<file path="src/rtl/bit_iter.sv">
// bit_iter: set-bit iterator streaming the index of each set bit, lowest first
module ctz #(
  parameter int ORDER = 3,
  localparam int W = 2**ORDER
) (
  input  logic [W-1:0]     data,
  output logic [ORDER-1:0] index
);
  // lowest set bit wins by scanning from the top down; an all-zero word yields 0
  always_comb begin
    index = '0;
    for (int i = W - 1; i >= 0; i--)
      if (data[i]) index = i[ORDER-1:0];
  end
endmodule

module bit_iter #(
  parameter int ORDER = 3,
  localparam int W = 2**ORDER
) (
  input  logic             clock,
  input  logic             reset,
  input  logic             in_valid,
  output logic             in_ready,
  input  logic [W-1:0]     in_data,
  output logic             out_valid,
  input  logic             out_ready,
  output logic [ORDER-1:0] out_index,
  output logic             out_last,
  output logic             done,
  output logic [ORDER:0]   done_count
);
  typedef enum logic {IDLE, SCAN} state_t;
  state_t state;
  logic [W-1:0] word, rest;
  logic [ORDER:0] count;
  assign rest = word & (word - 1'b1);
  ctz #(.ORDER(ORDER)) u_ctz (.data(word), .index(out_index));
  assign in_ready  = state == IDLE;
  assign out_valid = state == SCAN;
  assign out_last  = out_valid && rest == '0;
  // accept a word, strip one set bit per accepted beat, pulse done when exhausted
  always_ff @(posedge clock or posedge reset)
    if (reset) begin
      state      <= IDLE;
      word       <= '0;
      count      <= '0;
      done       <= 1'b0;
      done_count <= '0;
    end else begin
      done <= 1'b0;
      if (state == IDLE && in_valid) begin
        if (in_data != '0) begin
          word  <= in_data;
          count <= '0;
          state <= SCAN;
        end else begin
          done       <= 1'b1;
          done_count <= '0;
        end
      end else if (state == SCAN && out_ready) begin
        word  <= rest;
        count <= count + 1'b1;
        if (rest == '0) begin
          state      <= IDLE;
          done       <= 1'b1;
          done_count <= count + 1'b1;
        end
      end
    end
endmodule

</file>
<file path="config.mk">
export PLATFORM = asap7
export DESIGN_NAME = bit_iter
export DESIGN_NICKNAME = d
export VERILOG_FILES = /design/src/rtl/bit_iter.sv
export SDC_FILE = /design/constraint.sdc
export NUM_CORES = 1
export LEC_CHECK = 0
export BUFFER_PORTS_ARGS = -buffer_cell BUFx2_ASAP7_75t_R
export CORE_MARGIN = 1
export CORE_UTILIZATION = 55
export CORNER = WC
export CTS_CLUSTER_SIZE = 14
export DETAILED_ROUTE_END_ITERATION = 10
export PLACE_DENSITY = 0.92
export SYNTH_ARGS = -nofsm -noshare
export SYNTH_HDL_FRONTEND = slang
export SYNTH_HIERARCHICAL = 1
export SYNTH_MINIMUM_KEEP_SIZE = 0
export SYNTH_SLANG_ARGS = --single-unit
</file>
<file path="constraint.sdc">
# times in ps, capacitances in fF
create_clock -name clock -period 410 [get_ports clock]
set_input_delay 41 -clock clock [delete_from_list [all_inputs] [get_ports clock]]
set_output_delay 41 -clock clock [all_outputs]
set_load 10 [all_outputs]
</file>
==> parameters.txt <==
Parameter                              Value

Drt
  Total wirelength of the detailed-routed design ... between 300 and 400 um
  Overall via count from detail_route ... between 1000 and 1500
  Detailed Route Iter0 Violations ... 46
  Number of antenna-violating nets in the routed design ... 0
  Average wire per standard cell ... around 1.6 um
  Routed length on M4 ... 36 um
  Detail Route M3 WL ... 189 um
  Routed M2 length ... ~110 um
  Via density per instance ... ~6.4
  Drc violations ... 0
  Drt first pass iters ... 3

Setup path
  Slowest CP cell ... DFFASRHQNx1
  CP Data Required Time ... 369 ps
  Startpoint Class ... flop
  Element type at the critical path end ... primary output
  Arrival time at the worst endpoint ... roughly 390 ps
  Crit path largest cell delay ... about 120 ps
  Cells along the critical path ... BUFx3 > MAJx2 > AND3x1 > OA211x2 > BUFx6f
  Critical path class ... flop to primary output
  Critical path peak fanout ... 5
  CP top delay family ... flip-flops
  WP buf/inv ... 2

Min path
  Tightest Hold Check Type ... input pin to flop

Placed design
  Pre-CTS setup slack ... 14.7 ps
  IO buf count ... 22
  Routability Congestion ... just over 0.5
  HPWL after DPL ... around 270 um
  Post-placement cell area ... a little over 20 um^2

Timing
  Post-route setup slack ... -24.1 ps
  Min Tclk post-route ... around 430 ps
  Unrepaired setup endpoints after global routing ... yes
  Count of endpoints failing hold in the final timing report ... 0
  Remaining max-slew budget at the tightest pin ... 0.270
  # setup viols final ... 4
  Worst-margin pin slew ... about 230 ps
  Crit share post-route ... 1.06
  Worst Skew ... 6.38 ps
  Max Transition Viols Final ... 0
  Maximum achievable frequency ... 2.30 GHz

Synth
  Most frequent cells after synthesis ... INVx1 (24), DFFASRHQNx1 (18), AO21x1 (13)
  Cell count after synthesis ... approximately 130
  Total number of yosys warnings ... 33
  Seq/Total Area, Yosys ... 0.410
  Asr flop ratio synth ... 1.00
  Cell area after synthesis ... 16.7 um^2
  Register bit count reported by yosys ... 18
  Cells taking the most area after synthesis ... DFFASRHQNx1 (41%), AO21x1 (6.8%), INVx1 (6.3%), AND3x1 (4.7%), AOI21x1 (3.5%)
  Cell accounting for the most synthesized area ... DFFASRHQNx1
  Synthesized area divided by synthesized cell count ... 0.132 um^2
  Count of distinct cell types in the synthesized netlist ... 33
  Post-synth top area share ... 0.410
  Count leader, synth ... INVx1
  Ys flop type ... DFFASRHQNx1

Clock network
  Clock tree from TritonCTS ... done
  Clock input transition at the sequential cells of the worst setup and hold paths ... between 40 and 50 ps
  Later-pin clock latency in the skew report ... about 67 ps
  H-Tree Depth ... 1
  Buffer type at the clock tree root ... BUFx2
  Max clock buf depth ... 2
  TritonCTS sink count ... 18
  Inserted Clock Buffers ... 3

Final layout
  Layout Nets ... 191
  Diode insertion count for antenna repair ... 0
  Cell area after layout ... 21.6 um^2
  Filler Cells Inserted ... 151
  Fraction of final layout cells sized beyond drive strength 1 ... 0.404
  Synthesis-to-finish area growth ... 29.8%

Run status
  Status ... finished with violations
  Failing checks ... negative setup slack

Global route
  GR Util All Layers ... 0.0748
  Maximum number of pins on one net before global-route repair ... 19
  Global-route wire length before repair ... about 560 um
  Global route overflow ... 0
  Number of global-route vias before repair ... roughly 1300

Floorplanning
  Die height ... about 7.5 um
  Die width ... 7.50 um
  Initial core utilization ... 0.565
  Number of placement rows ... 20
  Core Area ... a little under 30 um^2
  Full die area ... 56.3 um^2
  Number of top-level pins ... 23

Power and ir drop
  Worst voltage drop across the vdd grid ... about 0.011 V
  Static Leakage ... roughly 210 nW
  Total power per unit cell area ... about 17000 mW/mm^2

Flow run
  Max-capacitance violation count ... 0
==> registers in the layout, summed over array words and instances (netlist names) <==
name and count:
done_count 4, out_valid 1, word 8, done 1
count 4
==> per-stage QoR <==
| stage | cells | utilization | setup TNS (ps) | hold WS (ps) | power (mW) |
|---|---|---|---|---|---|
| global route | 218 | 0.734 | -83.1 | 1.83 | 0.371 |
| detailed placement | 205 | 0.685 | 0 | 79.6 | 0.312 |
| floorplan | 143 | - | -749 | 51.6 | 0.286 |
| finish | 218 | 0.734 | -57.5 | 4.25 | 0.362 |
| CTS | 212 | 0.718 | -51.2 | 0.891 | 0.355 |
| global placement | 205 | 0.685 | 0 | 79.8 | 0.309 |
==> cells by family (layout without fill, tap and decap cells) <==
| family | after synthesis | count (layout) | share of synthesized area |
|---|---|---|---|
| compound gates | 41 | 41 | 0.272 |
| xor+xnor | 2 | 2 | 0.0193 |
| fa+ha+maj | 1 | 1 | 0.00788 |
| buf+inv | 30 | 65 | 0.0954 |
| flops | 18 | 18 | 0.410 |
| other cells | 1 | 18 | 0.00263 |
| simple gates | 33 | 33 | 0.193 |
==> routing by layer <==
metal | part of all wire | GRT usage
M2 | 0.32 | 0.153
M3 | 0.54 | 0.162
M4 | 0.10 | 0.0189
M5 | 0.034 | 0.0296
M6 | 0 | 0
M7 | 0 | 0
==> final timing paths <==
| path | start | to | slack [ps] | depth (start not counted) |
|---|---|---|---|---|
| min | in_data[5] | word[5] | 4 | 2 |
| min reg2reg | count[3] | count[3] | 104 | 2 |
| max reg2reg | word[0] | done_count[1] | 7 | 5 |
| min in group asynchronous | reset | word[6] | 25 | 2 |
| max in group asynchronous | reset | count[1] | 334 | 2 |
| max | word[5] | out_last | -24 | 5 |
==> what timing repair did <==
item,in CTS,in global routing
endpoints found under the hold margin,1,2
gates resized for setup,15,2
setup endpoints to repair,4,5
setup buffers,2,4
hold buffers,1,2
pin swaps,1,2
==> power by group <==
| part | internal, mW | switching, mW |
|---|---|---|
| combinational | 0.112 | 0.139 |
| sequential | 0.0638 | 0.0227 |
| clock | 0.0123 | 0.0124 |
| total | 0.188 | 0.174 |
==> area by class of cell <==
type                            count  area [um^2]  share of cell area
Clock buffer                        4        0.394              0.0182
Tap cell                           40         1.17              0.0540
Inverter                           24         1.14              0.0526
Sequential cell                    18         6.82               0.316
Multi-Input combinational cell     77         8.25               0.382
Timing Repair Buffer               37         3.05               0.141
Tie cell                           18        0.787              0.0364
==> worst reg2reg max path, stage by stage, from the launching register on <==
cell and delay, ps:
DFFASRHQNx1 120, AND4x1 73, AO221x1 51, OA211x2 63
AND3x1 46, AO21x1 25
==> placed cells by master, fill, tap and decap left out, drive strengths merged, types with 2 or more instances in the layout <==
| cell | synthesis | routed |
|---|---|---|
| OR4 | 2 | 2 |
| AO22 | 3 | 3 |
| OA211 | 2 | 2 |
| TIEHI | 1 | 18 |
| DFFASRHQN | 18 | 18 |
| BUF | 6 | 41 |
| OA21 | 4 | 4 |
| OAI21 | 2 | 2 |
| AO21 | 18 | 18 |
| AOI21 | 5 | 5 |
| AND3 | 9 | 9 |
| OR3 | 2 | 2 |
| NOR2 | 6 | 6 |
| AO221 | 2 | 2 |
| OR2 | 3 | 3 |
| NOR3 | 2 | 2 |
| AO32 | 4 | 4 |
| AND4 | 2 | 2 |
| INV | 24 | 24 |
| AND2 | 4 | 4 |
No activity file was read; power rests on OpenSTA's default activity.
